`src/rtl/aud_lr_recorder.sv`:
```
// ============================================================================
// Module  : aud_lr_recorder
// Brief   : I2S ADC capture from the WM8731 into 16-bit samples with SRAM
//           write strobe and address. Optional stereo capture under the
//           AUD_REC_STEREO_EN macro (default build: mono, left channel only).
// Revision: 1.0 - initial release
// ============================================================================
`default_nettype none

module aud_lr_recorder #(
    parameter int                ADDR_W   = 20,
    parameter logic [ADDR_W-1:0] ADDR_MAX = 20'hFFFFF
) (
    input  logic              i_clk,
    input  logic              i_rst_n,
    input  logic              i_init_done,
    input  logic              i_start,
    input  logic              i_pause,
    input  logic              i_stop,
    input  logic              i_lrc,
    input  logic              i_data,
    output logic [ADDR_W-1:0] o_address,
    output logic [15:0]       o_data,
    output logic              o_wr_en,
    output logic              o_busy,
    output logic              o_finished,
    output logic [2:0]        o_state
);

    localparam logic [2:0] S_IDLE   = 3'd0;
    localparam logic [2:0] S_WAIT   = 3'd1;
    localparam logic [2:0] S_SHIFT  = 3'd2;
    localparam logic [2:0] S_WRITE  = 3'd3;
    localparam logic [2:0] S_PAUSED = 3'd4;

    logic [2:0]        r_state;
    logic [2:0]        w_next;
    logic              r_lrc_q;
    logic [3:0]        r_bit_cnt;
    logic [15:0]       r_shift;
    logic [15:0]       r_data;
    logic [ADDR_W-1:0] r_address;
    logic              r_finished;
    logic              w_wr_en;
    logic              w_busy;
    logic              w_fall;
    logic              w_edge;
    logic              w_pause_ok;

    assign w_fall = r_lrc_q & ~i_lrc;

`ifdef AUD_REC_STEREO_EN
    logic r_right;
    logic w_rise;

    // r_right set means the left sample has been written and the right one is due
    assign w_rise     = ~r_lrc_q & i_lrc;
    assign w_edge     = r_right ? w_rise : w_fall;
    assign w_pause_ok = ~r_right;

    always_ff @(posedge i_clk or negedge i_rst_n) begin
        if (!i_rst_n) begin
            r_right <= 1'b0;
        end else if (r_state == S_IDLE && w_next == S_WAIT) begin
            r_right <= 1'b0;
        end else if (r_state == S_WRITE) begin
            r_right <= ~r_right;
        end
    end
`else
    assign w_edge     = w_fall;
    assign w_pause_ok = 1'b1;
`endif

    always_ff @(posedge i_clk or negedge i_rst_n) begin
        if (!i_rst_n) begin
            r_state <= S_IDLE;
        end else begin
            r_state <= w_next;
        end
    end

    always_comb begin
        w_next = r_state;
        case (r_state)
            S_IDLE: begin
                if (i_start && i_init_done) begin
                    w_next = S_WAIT;
                end
            end
            S_WAIT: begin
                if (i_stop) begin
                    w_next = S_IDLE;
                end else if (w_pause_ok && i_pause) begin
                    w_next = S_PAUSED;
                end else if (w_edge) begin
                    w_next = S_SHIFT;
                end
            end
            S_SHIFT: begin
                if (i_stop) begin
                    w_next = S_IDLE;
                end else if (r_bit_cnt == 4'd15) begin
                    w_next = S_WRITE;
                end
            end
            S_WRITE: begin
                if (i_stop || r_address == ADDR_MAX) begin
                    w_next = S_IDLE;
                end else begin
                    w_next = S_WAIT;
                end
            end
            S_PAUSED: begin
                if (i_stop) begin
                    w_next = S_IDLE;
                end else if (!i_pause) begin
                    w_next = S_WAIT;
                end
            end
            default: w_next = S_IDLE;
        endcase
    end

    always_comb begin
        w_wr_en = (r_state == S_WRITE);
        w_busy  = (r_state != S_IDLE);
    end

    always_ff @(posedge i_clk or negedge i_rst_n) begin
        if (!i_rst_n) begin
            r_lrc_q    <= 1'b1;
            r_bit_cnt  <= 4'd0;
            r_shift    <= 16'd0;
            r_data     <= 16'd0;
            r_address  <= '0;
            r_finished <= 1'b0;
        end else begin
            r_lrc_q    <= i_lrc;
            r_finished <= (r_state != S_IDLE) && (w_next == S_IDLE);
            case (r_state)
                S_IDLE: begin
                    if (w_next == S_WAIT) begin
                        r_address <= '0;
                    end
                end
                S_WAIT: begin
                    // the bit under the LRC edge is the I2S delay slot
                    if (w_next == S_SHIFT) begin
                        r_bit_cnt <= 4'd0;
                    end
                end
                S_SHIFT: begin
                    r_shift <= {r_shift[14:0], i_data};
                    if (r_bit_cnt != 4'd15) begin
                        r_bit_cnt <= r_bit_cnt + 4'd1;
                    end
                    if (w_next == S_WRITE) begin
                        r_data <= {r_shift[14:0], i_data};
                    end
                end
                S_WRITE: begin
                    if (w_next == S_WAIT) begin
                        r_address <= r_address + 1'b1;
                    end
                end
                default: ;
            endcase
        end
    end

    assign o_address  = r_address;
    assign o_data     = r_data;
    assign o_wr_en    = w_wr_en;
    assign o_busy     = w_busy;
    assign o_finished = r_finished;
    assign o_state    = r_state;

endmodule

`default_nettype wire
```
`config.mk`:
```
export PLATFORM = ihp-sg13g2
export DESIGN_NAME = aud_lr_recorder
export DESIGN_NICKNAME = d
export VERILOG_FILES = /design/src/rtl/aud_lr_recorder.sv
export SDC_FILE = /design/constraint.sdc
export NUM_CORES = 1
export LEC_CHECK = 0
export ABC_AREA = 1
export BUFFER_PORTS_ARGS = -buffer_cell sg13g2_buf_2
export CAP_MARGIN = 15
export CORE_MARGIN = 20
export CORE_UTILIZATION = 51
export DETAILED_ROUTE_END_ITERATION = 12
export PLACE_DENSITY = 0.75
export SLEW_MARGIN = 30
export SYNTH_ARGS = -nofsm -noshare
export SYNTH_HDL_FRONTEND = slang
export SYNTH_SLANG_ARGS = --single-unit
```
`constraint.sdc`:
```
create_clock -name i_clk -period 2.3 [get_ports i_clk]
set_clock_uncertainty 0.05 [all_clocks]
set_input_delay 0.46 -clock i_clk [delete_from_list [all_inputs] [get_ports i_clk]]
set_output_delay 0.46 -clock i_clk [all_outputs]
set_load 0.1 [all_outputs]
```
==> results of run 1 <==
[cell type report]
class / instances / area, um^2
Multi-Input combinational cell: 218 / 1930
Clock inverter: 4 / 21.8
Timing Repair Buffer: 92 / 806
Clock buffer: 26 / 457
Fill cell: 505 / 3500
Sequential cell: 60 / 2950
Inverter: 45 / 245
[Yosys cell counts (all sizes together)]
library cell and number:
a22oi 2, dfrbpq 60, a221oi 1, nand3 25, nand2 92, o21ai 34, mux2 1, nor2b 1
buf 12, nand4 2, nor3 23, a21oi 3, nor2 30, or3 1, nand2b 3, inv 45
[power breakdown]
| part | switching, W | internal, W |
|---|---|---|
| Sequential | 0.0000246 | 0.00151 |
| Clock | 0.000306 | 0.000572 |
| Combinational | 0.000165 | 0.0000635 |
| Total | 0.000496 | 0.00215 |
[cells by family after synthesis]
kind of cell / share of synthesized area (%)
AOI/OAI and AO/OA: 7.13
buffers and inverters: 7.27
DFF: 56.3
muxes: 0.348
and+or+nand+nor: 28.9
[registers in the layout, indices dropped and copies added, names as in the netlist]
signal / cells
r_lrc_q: 1
r_bit_cnt: 4
o_finished: 1
o_state: 3
o_data: 16
r_shift: 15
o_address: 20
[worst max path at each step]
stage,depth (start not counted),to
floorplan,7,o_address[10]
global placement,17,o_address[16]
detailed placement,17,o_address[15]
CTS,17,o_address[15]
global route,17,o_address[18]
finish,17,o_address[17]
[cell usage in the layout (no fill, tap or decap)]
master,instances
a21oi_1,3
a221oi_1,1
a22oi_1,2
buf_1,49
buf_2,49
buf_4,1
buf_8,19
dfrbpq_1,56
dfrbpq_2,4
inv_1,49
mux2_1,1
nand2_1,64
nand2_2,28
nand2b_1,3
nand3_1,25
nand4_1,2
nor2_1,30
nor2b_1,1
nor3_1,17
nor3_2,6
o21ai_1,34
or3_1,1
[metrics by stage]
stage | total power (W) | worst slack, ns | utilization, %
after detailed placement | 0.00177 | 0.0322 | 58.4
after global routing | 0.00274 | -0.155 | 64.6
after CTS | 0.00265 | 0.0314 | 63.2
after floorplan | 0.00171 | 0.0339 | -
after global placement | 0.00176 | 0.167 | 58.4
final | 0.00264 | 0.0176 | 64.6
[repair_timing]
action	CTS	global route
gates resized for setup	0	10
setup endpoints to repair	0	22
setup buffers	0	13
[layer usage]
| metal | vias to the layer above | track usage, % | wire length [um] |
|---|---|---|---|
| Metal1 | 1330 | - | - |
| Metal2 | 1060 | 15.7 | 4980 |
| Metal3 | 16 | 10.7 | 3980 |
| Metal5 | - | 0 | 0 |
| Metal4 | 0 | 0 | 85 |
==> flow_metrics.tcl, run 1 <==
set metrics [dict create \
    status "finished, violations left" \
    violations "fanout limit" \
    fin_cells 445 \
    power_density_nw_per_um2 413 \
    post-route-period-util_pct 99.2 \
    die_w_um 141 \
    grt_max_degree 17 \
    fmax_ghz 0.438 \
    grt_pass1_vias 2447 \
    crit_fanout 5 \
    dieArea_um2 19900 \
    initial_core_util_pct 52.7 \
    yosysTopAreaCell "dfrbpq_1" \
    antenna-diode-count 0 \
    crit_path_cell_trace "nand2_2 > nor3_2 > nand4_1 > nor3_2 > nand3_1 > nor3_2 > nand3_1 > nor3_2 > nand3_1 > nand2_2 > nand3_1 > nand2_1 > nand2_2 > nand2_2 > buf_1 > nand2_2 > nand2_1" \
    synth.avg_cell_area_um2 15.6 \
    worstRegToRegCells 17 \
    routed_wirelength_um 9040 \
    critical_path_class "flop to flop" \
    numCtsBuffers 17 \
    drv_cap 0 \
    slowest_delay_ns 0.20 \
    hold_depth 2 \
    hold_viol_final 0 \
    ys_warn_count 1 \
    tap_cells 0 \
    drt_iter0_drc 160 \
    dr.pass1.iters 4 \
    grt_pass1_wl_um 14300 \
    drcViolationCount 0 \
    post_drt_wl_per_cell_um 20.3 \
    worstHoldStart "i_lrc" \
    drv_fanout 1 \
    insertion_delay_ns 0.33 \
    final_nets 442 \
    cts_tree "built" \
    cts.sinks 60 \
    place_area_um2 5780 \
    antenna_found_initial 0 \
    drtAntennaViolNets 0 \
    cp-start-kind "flop" \
    synth_area_leaders "dfrbpq_1 (56%), nand2_1 (9.5%), o21ai_1 (5.9%)" \
    netlist_instances 335 \
    gp_congestion 0.507 \
    hold_path_class "primary input to flop" \
    ys_seq_elements 60 \
    hpwl_um 6760 \
    slew_headroom_pct 90.4 \
    port_buffers 49 \
    power.leakage_nw 256 \
    synth_cell_type_count 20 \
    worstMarginPinSlew_ns 0.240 \
    fin_area_um2 6400 \
    dieHeight_um 141 \
    path_clk_slew_ns 0.03 \
    cts_max_level 4 \
    dp_cells 403 \
    ys_seq_area_share_pct 56.3 \
    synth_top_area_share_pct 56.3 \
    slew_viol_final 0 \
    ios 50 \
    fin_crit_ns 2.28 \
    critPathSlowestCell "dfrbpq_2" \
    rr_endpoint "o_address[17]" \
    ctsHoldBuffers 0 \
    root_buffer "buf_4" \
    cp_common_cell "nand2_2" \
    critPathArrivalTime_ns 2.44 \
    syn_nets 343 \
    critPathBufInv 1 \
    grt_overflow_total 0 \
    setup_viol 0 \
    endpoint_kind "flop" \
    timing.setup.tns_ns 0 \
    rows 26 \
    syn_area_um2 5220 \
    reg2reg_slack_ns 0.02 \
    whs_ns 0.198 \
    via_count 2406 \
    cp_top_family "simple AND/OR/NAND/NOR gates" \
    r2r_start "o_address[1]" \
    required_ns 2.46 \
    cp-startpoint "o_address[1]" \
    drive_gt1_share_pct 24.0 \
    viasPerCell 5.41 \
    area_growth_pct 22.7 \
    hold_end "r_lrc_q" \
    rsz0062_at_grt "yes" \
    core_um2 9910 \
    grt_usage_pct 6.45 \
    ir_worst_vdd_v 0.00917 \
    clock_path_buffers 2 \
]
Power figures use the tool's default switching activity.
==> run 2, diff against run 1 <==
--- a/config.mk
+++ b/config.mk
@@ -10,6 +10,7 @@
 export CAP_MARGIN = 15
 export CORE_MARGIN = 20
 export CORE_UTILIZATION = 51
+export CTS_BUF_LIST = sg13g2_buf_4
 export DETAILED_ROUTE_END_ITERATION = 12
 export PLACE_DENSITY = 0.75
 export SLEW_MARGIN = 30
==> run 2 against run 1 <==
Compared with the run above:
- largest cell class unchanged
- power down 13%
- the flow still finishes with violations (fanout limit)
- final cell count up 0.22%
- flip-flop and latch count did not move
- utilization shrank 1.7 points
- worst setup slack better by 0.073 ns
- critical path type unchanged
- combinational power hardly changed
- clock-buffer cell count is 9 lower
- critical endpoint unchanged
==> flow_metrics.tcl, run 2 (synthesized netlist as in run 1, its figures left out) <==
set metrics [dict create \
    grt_usage_pct 6.43 \
    crit_fanout 5 \
    fin_cells 446 \
    crit_end "o_address[17]" \
    hold_depth 2 \
    rows 26 \
    fmax_ghz 0.453 \
    grt_overflow_total 0 \
    routed_wirelength_um 9030 \
    setup_viol 0 \
    critical_path_class "flop to flop" \
    dr.pass1.iters 4 \
    nFillCells 529 \
    grt_max_degree 17 \
    final_core_util_pct 62.9 \
    cts_tree "built" \
    via_count 2443 \
    required_ns 2.41 \
    area_growth_pct 19.5 \
    use_metal2_pct 16.2 \
    path_clk_slew_ns 0.04 \
    preCtsSetupSlack_ns 0.0322 \
    final_cell_mix "nand2_1 (68), inv_1 (58), dfrbpq_1 (56), buf_2 (49), buf_1 (40)" \
    dieArea_um2 19900 \
    insertion_delay_ns 0.28 \
    power.leakage_nw 257 \
    whs_ns 0.240 \
    drv_fanout 1 \
    grt_pass1_wl_um 14200 \
    core_um2 9910 \
    critPathArrivalTime_ns 2.32 \
    final_common_cell "nand2_1" \
    gp_congestion 0.507 \
    ir_worst_vdd_v 0.00649 \
    drtAntennaViolNets 0 \
    die_w_um 141 \
    post-route-period-util_pct 96.1 \
    metal4_usage_pct 0 \
    fin_crit_ns 2.21 \
    numCtsBuffers 17 \
    tap_cells 0 \
    grt-busiest-layer "Metal2" \
    violations "fanout limit" \
    dp_cells 403 \
    initial_core_util_pct 52.7 \
    post_drt_wl_per_cell_um 20.2 \
    r2r_start "o_address[1]" \
    port_buffers 49 \
    worstMarginPinSlew_ns 0.235 \
    power_density_nw_per_um2 371 \
    drv_cap 0 \
    final_nets 443 \
    drcViolationCount 0 \
    worstRegToRegCells 17 \
    largest_reg_flops 20 \
    status "finished, violations left" \
    drt_iter0_drc 166 \
    grt_pass1_vias 2421 \
    ios 50 \
    hold_path_class "flop to flop" \
    cts.sinks 60 \
    slew_viol_final 0 \
    viasPerCell 5.48 \
    cp-start-kind "flop" \
    clock_path_buffers 2 \
    worst_slack_ns 0.0901 \
    metal3_usage_pct 10.3 \
    rr_endpoint "o_address[17]" \
    drive_gt1_share_pct 23.1 \
    endpoint_kind "flop" \
    ctsHoldBuffers 0 \
    cts_max_level 4 \
    hold_viol_final 0 \
    dieHeight_um 141 \
    cp-startpoint "o_address[1]" \
    rsz0062_at_grt "yes" \
    antenna_found_initial 0 \
    hpwl_um 6760 \
    reg2reg_slack_ns 0.09 \
    root_buffer "buf_4" \
    slew_headroom_pct 90.6 \
    antenna-diode-count 0 \
]
run 2: metrics by stage:
stage               power [W]  setup TNS (ns)  area [um^2]
finish                0.00231               0         6230
global route          0.00240           -1.45         6230
CTS                   0.00232               0         6100
detailed placement    0.00177               0         5780
global placement      0.00176               0         5780
floorplan             0.00171               0         5230
run 2: report_power, final:
part	total [W]	internal [W]	switching (W)
clock	0.000546	0.000285	0.000261
combinational	0.000231	0.0000656	0.000166
sequential	0.00153	0.00151	0.0000244
run 2: cell type report:
class,count,area (um^2),share of cell area [%]
sequential,60,2950,47.3
multi-input combinational,218,1910,30.6
timing repair buffer,93,820,13.2
clock buffer,17,247,3.96
inverter,45,245,3.93
clock inverter,13,70.8,1.14
run 2: how the worst min path moves through the flow:
stage | start | endpoint | slack [ns]
floorplan | r_shift[14] | r_shift[14] | 0.22
global placement | o_data[5] | o_data[5] | 0.23
detailed placement | o_data[5] | o_data[5] | 0.23
CTS | i_lrc | r_lrc_q | 0.23
global route | i_lrc | r_lrc_q | 0.22
finish | o_data[3] | o_data[3] | 0.24
run 2: metal layers:
| layer | up-vias | wire length (um) |
|---|---|---|
| Metal5 | - | 0 |
| Metal2 | 1083 | 4810 |
| Metal1 | 1329 | - |
| Metal3 | 31 | 4050 |
| Metal4 | 0 | 168 |
run 2: repair_timing:
item                                    4_1_cts  5_1_grt
endpoints found under the setup margin        0       22
setup buffers                                 0       13
resized for setup                             0        7
run 2: critical path, cell delays in order (launching register included):
cell,delay (ns)
dfrbpq_2,0.21
nand2_2,0.07
nor3_2,0.12
nand4_1,0.20
nor3_2,0.16
nand3_1,0.18
nor3_2,0.11
nand3_1,0.13
nor3_2,0.10
nand3_1,0.13
nand2_2,0.07
nand3_1,0.10
nand2_1,0.06
nand2_2,0.08
nand2_2,0.11
buf_1,0.13
nand2_2,0.05
nand2_1,0.04
==> run 3, diff against run 2 <==
--- a/config.mk
+++ b/config.mk
@@ -5,7 +5,6 @@
 export SDC_FILE = /design/constraint.sdc
 export NUM_CORES = 1
 export LEC_CHECK = 0
-export ABC_AREA = 1
 export BUFFER_PORTS_ARGS = -buffer_cell sg13g2_buf_2
 export CAP_MARGIN = 15
 export CORE_MARGIN = 20
==> run 3 against run 2 <==
Compared with the run above:
- the run still ends with fanout limit unresolved
- flip-flop and latch count unchanged
- final cell count down 20%
- via count down 5.1%
- global-route usage up 0.50 points
- fmax up 25%
- combinational power down 39%
- synthesized cell count down 19%
- sequential share of layout area up 1.9 points
==> flow_metrics.tcl, run 3 <==
set metrics [dict create \
    synth.top_cells.by_count "dfrbpq_1 (60), mux2_1 (32), o21ai_1 (26)" \
    drv_fanout 1 \
    power.leakage_nw 249 \
    reg2reg_slack_ns 0.60 \
    largest_reg_flops 20 \
    endpoint_kind "primary output" \
    crit_path_cell_trace "nand3b_1 > inv_1 > buf_2" \
    area_growth_pct 15.9 \
    ys_seq_elements 60 \
    gp_congestion 0.499 \
    cp_top_family "buffers and inverters" \
    syn_area_um2 5150 \
    netlist_instances 272 \
    cts_max_level 4 \
    path_clk_slew_ns 0.04 \
    final_nets 364 \
    synth_flop_cell "dfrbpq_1" \
    synth_top_area_share_pct 57.0 \
    final_common_cell "dfrbpq_1" \
    tap_cells 0 \
    synth_cell_type_count 24 \
    grt_overflow_total 0 \
    yosysTopAreaCell "dfrbpq_1" \
    cts_resized 0 \
    hold_end "r_lrc_q" \
    rr_endpoint "o_address[10]" \
    hpwl_um 7360 \
    hold_depth 2 \
    nFillCells 481 \
    ctsHoldBuffers 0 \
    viasPerCell 6.48 \
    rsz0062_at_grt "no" \
    synth.avg_cell_area_um2 19.0 \
    ir_worst_vdd_v 0.00342 \
    rows 25 \
    ios 50 \
    worstHoldStart "i_lrc" \
    root_buffer "buf_4" \
    slew_headroom_pct 84.3 \
    worstMarginPinSlew_ns 0.394 \
    dieHeight_um 141 \
    critical_path_class "flop to primary output" \
    setup_viol 0 \
    antenna-diode-count 0 \
    routedLengthmetal2_um 5240 \
    drtAntennaViolNets 0 \
    grt_max_degree 17 \
    slowest_delay_ns 0.27 \
    drt_iter0_drc 177 \
    ys_warn_count 1 \
    grt_pass1_vias 2269 \
    fin_crit_ns 1.77 \
    hold_viol_final 0 \
    violations "fanout limit" \
    grt_pass1_wl_um 15100 \
    slew_viol_final 0 \
    required_ns 1.79 \
    status "finished, violations left" \
    cts.sinks 60 \
    dieArea_um2 19800 \
    port_buffers 49 \
    power_density_nw_per_um2 366 \
    post_drt_wl_per_cell_um 26.7 \
    synth_comb_area_leader "simple AND/OR/NAND/NOR gates" \
    critPathSlowestCell "buf_2" \
    clock_path_buffers 2 \
    critPathArrivalTime_ns 1.26 \
    antenna_found_initial 0 \
    cp-start-kind "flop" \
    drive_gt1_share_pct 19.0 \
    ys_seq_area_share_pct 57.0 \
    worstRegToRegCells 8 \
    post-route-period-util_pct 76.9 \
    core_um2 9480 \
    synthXorXnorAreaFrac_pct 0 \
    initial_core_util_pct 54.4 \
    insertion_delay_ns 0.28 \
    synth_most_common_cell "dfrbpq_1" \
    grt_usage_pct 6.93 \
    synth_compound_area_share_pct 10.9 \
    cts_setup_buffers 0 \
    muxShareOfSynthArea_pct 11.3 \
    drv_cap 0 \
    final_cell_mix "dfrbpq_1 (60), buf_2 (49), mux2_1 (32), buf_1 (28), inv_1 (27)" \
    metal3WireLength_um 4090 \
    drcViolationCount 0 \
    cts_tree "built" \
    synth-simple-area-share_pct 16.5 \
    preCtsSetupSlack_ns 0.550 \
    fmax_ghz 0.565 \
    dr.pass1.iters 4 \
    synth_area_leaders "dfrbpq_1 (57%), mux2_1 (11%), o21ai_1 (4.6%)" \
    r2r_start "o_address[0]" \
    critPathBufInv 2 \
    worst_slack_ns 0.531 \
    via_count 2319 \
    timing.setup.tns_ns 0 \
    syn_nets 280 \
    numCtsBuffers 17 \
    routed_wirelength_um 9560 \
    hold_path_class "primary input to flop" \
    crit_fanout 8 \
    dr_wl_metal4_um 227 \
    die_w_um 141 \
]
run 3: per-layer routing:
layer,track usage (%),vias to the layer above,part of all wire [%]
Metal1,-,1209,-
Metal2,18.6,1052,55
Metal3,10.2,56,43
Metal4,0,2,2.4
Metal5,0,-,0.010
run 3: worst max path at each step:
stage / startpoint / end / slack [ns] / depth (start not counted)
floorplan: o_state[1] / o_wr_en / 0.39 / 3
detailed placement: i_stop / o_address[11] / 0.55 / 8
finish: o_state[0] / o_wr_en / 0.53 / 3
global route: o_state[0] / o_wr_en / 0.39 / 3
global placement: i_stop / o_address[11] / 0.60 / 8
CTS: o_state[0] / o_wr_en / 0.51 / 3
run 3: cells by family (layout without fill, tap and decap cells):
family	count (synthesis)	after routing
AO/OA/AOI/OAI	58	58
buffers and inverters	35	121
flip-flops	60	60
AND/OR/NAND/NOR	87	87
multiplexers	32	32
run 3: cell type report:
type	count	area, um^2	area share (%)
flip-flops and latches	60	2940	49.2
multi-input cells	177	1990	33.4
repair buffers	77	648	10.8
clock buffers	17	247	4.13
inverters	23	125	2.10
clock inverters	4	21.8	0.364
run 3: power breakdown:
part	total, W	switching (W)	internal (W)
combinational	0.000140	0.0000900	0.0000496
sequential	0.00154	0.0000482	0.00149
clock	0.000509	0.000236	0.000273
run 3: per-stage QoR:
stage / area [um^2] / hold slack, ns / total power (W) / cells / utilization, %
final: 5970 / 0.242 / 0.00219 / 358 / 63.0
after CTS: 5970 / 0.231 / 0.00220 / 358 / 63.0
after global routing: 5970 / 0.220 / 0.00226 / 358 / 63.0
after detailed placement: 5710 / 0.257 / 0.00169 / 337 / 60.2
after floorplan: 5150 / 0.249 / 0.00163 / 272 / -
after global placement: 5710 / 0.250 / 0.00168 / 337 / 60.2
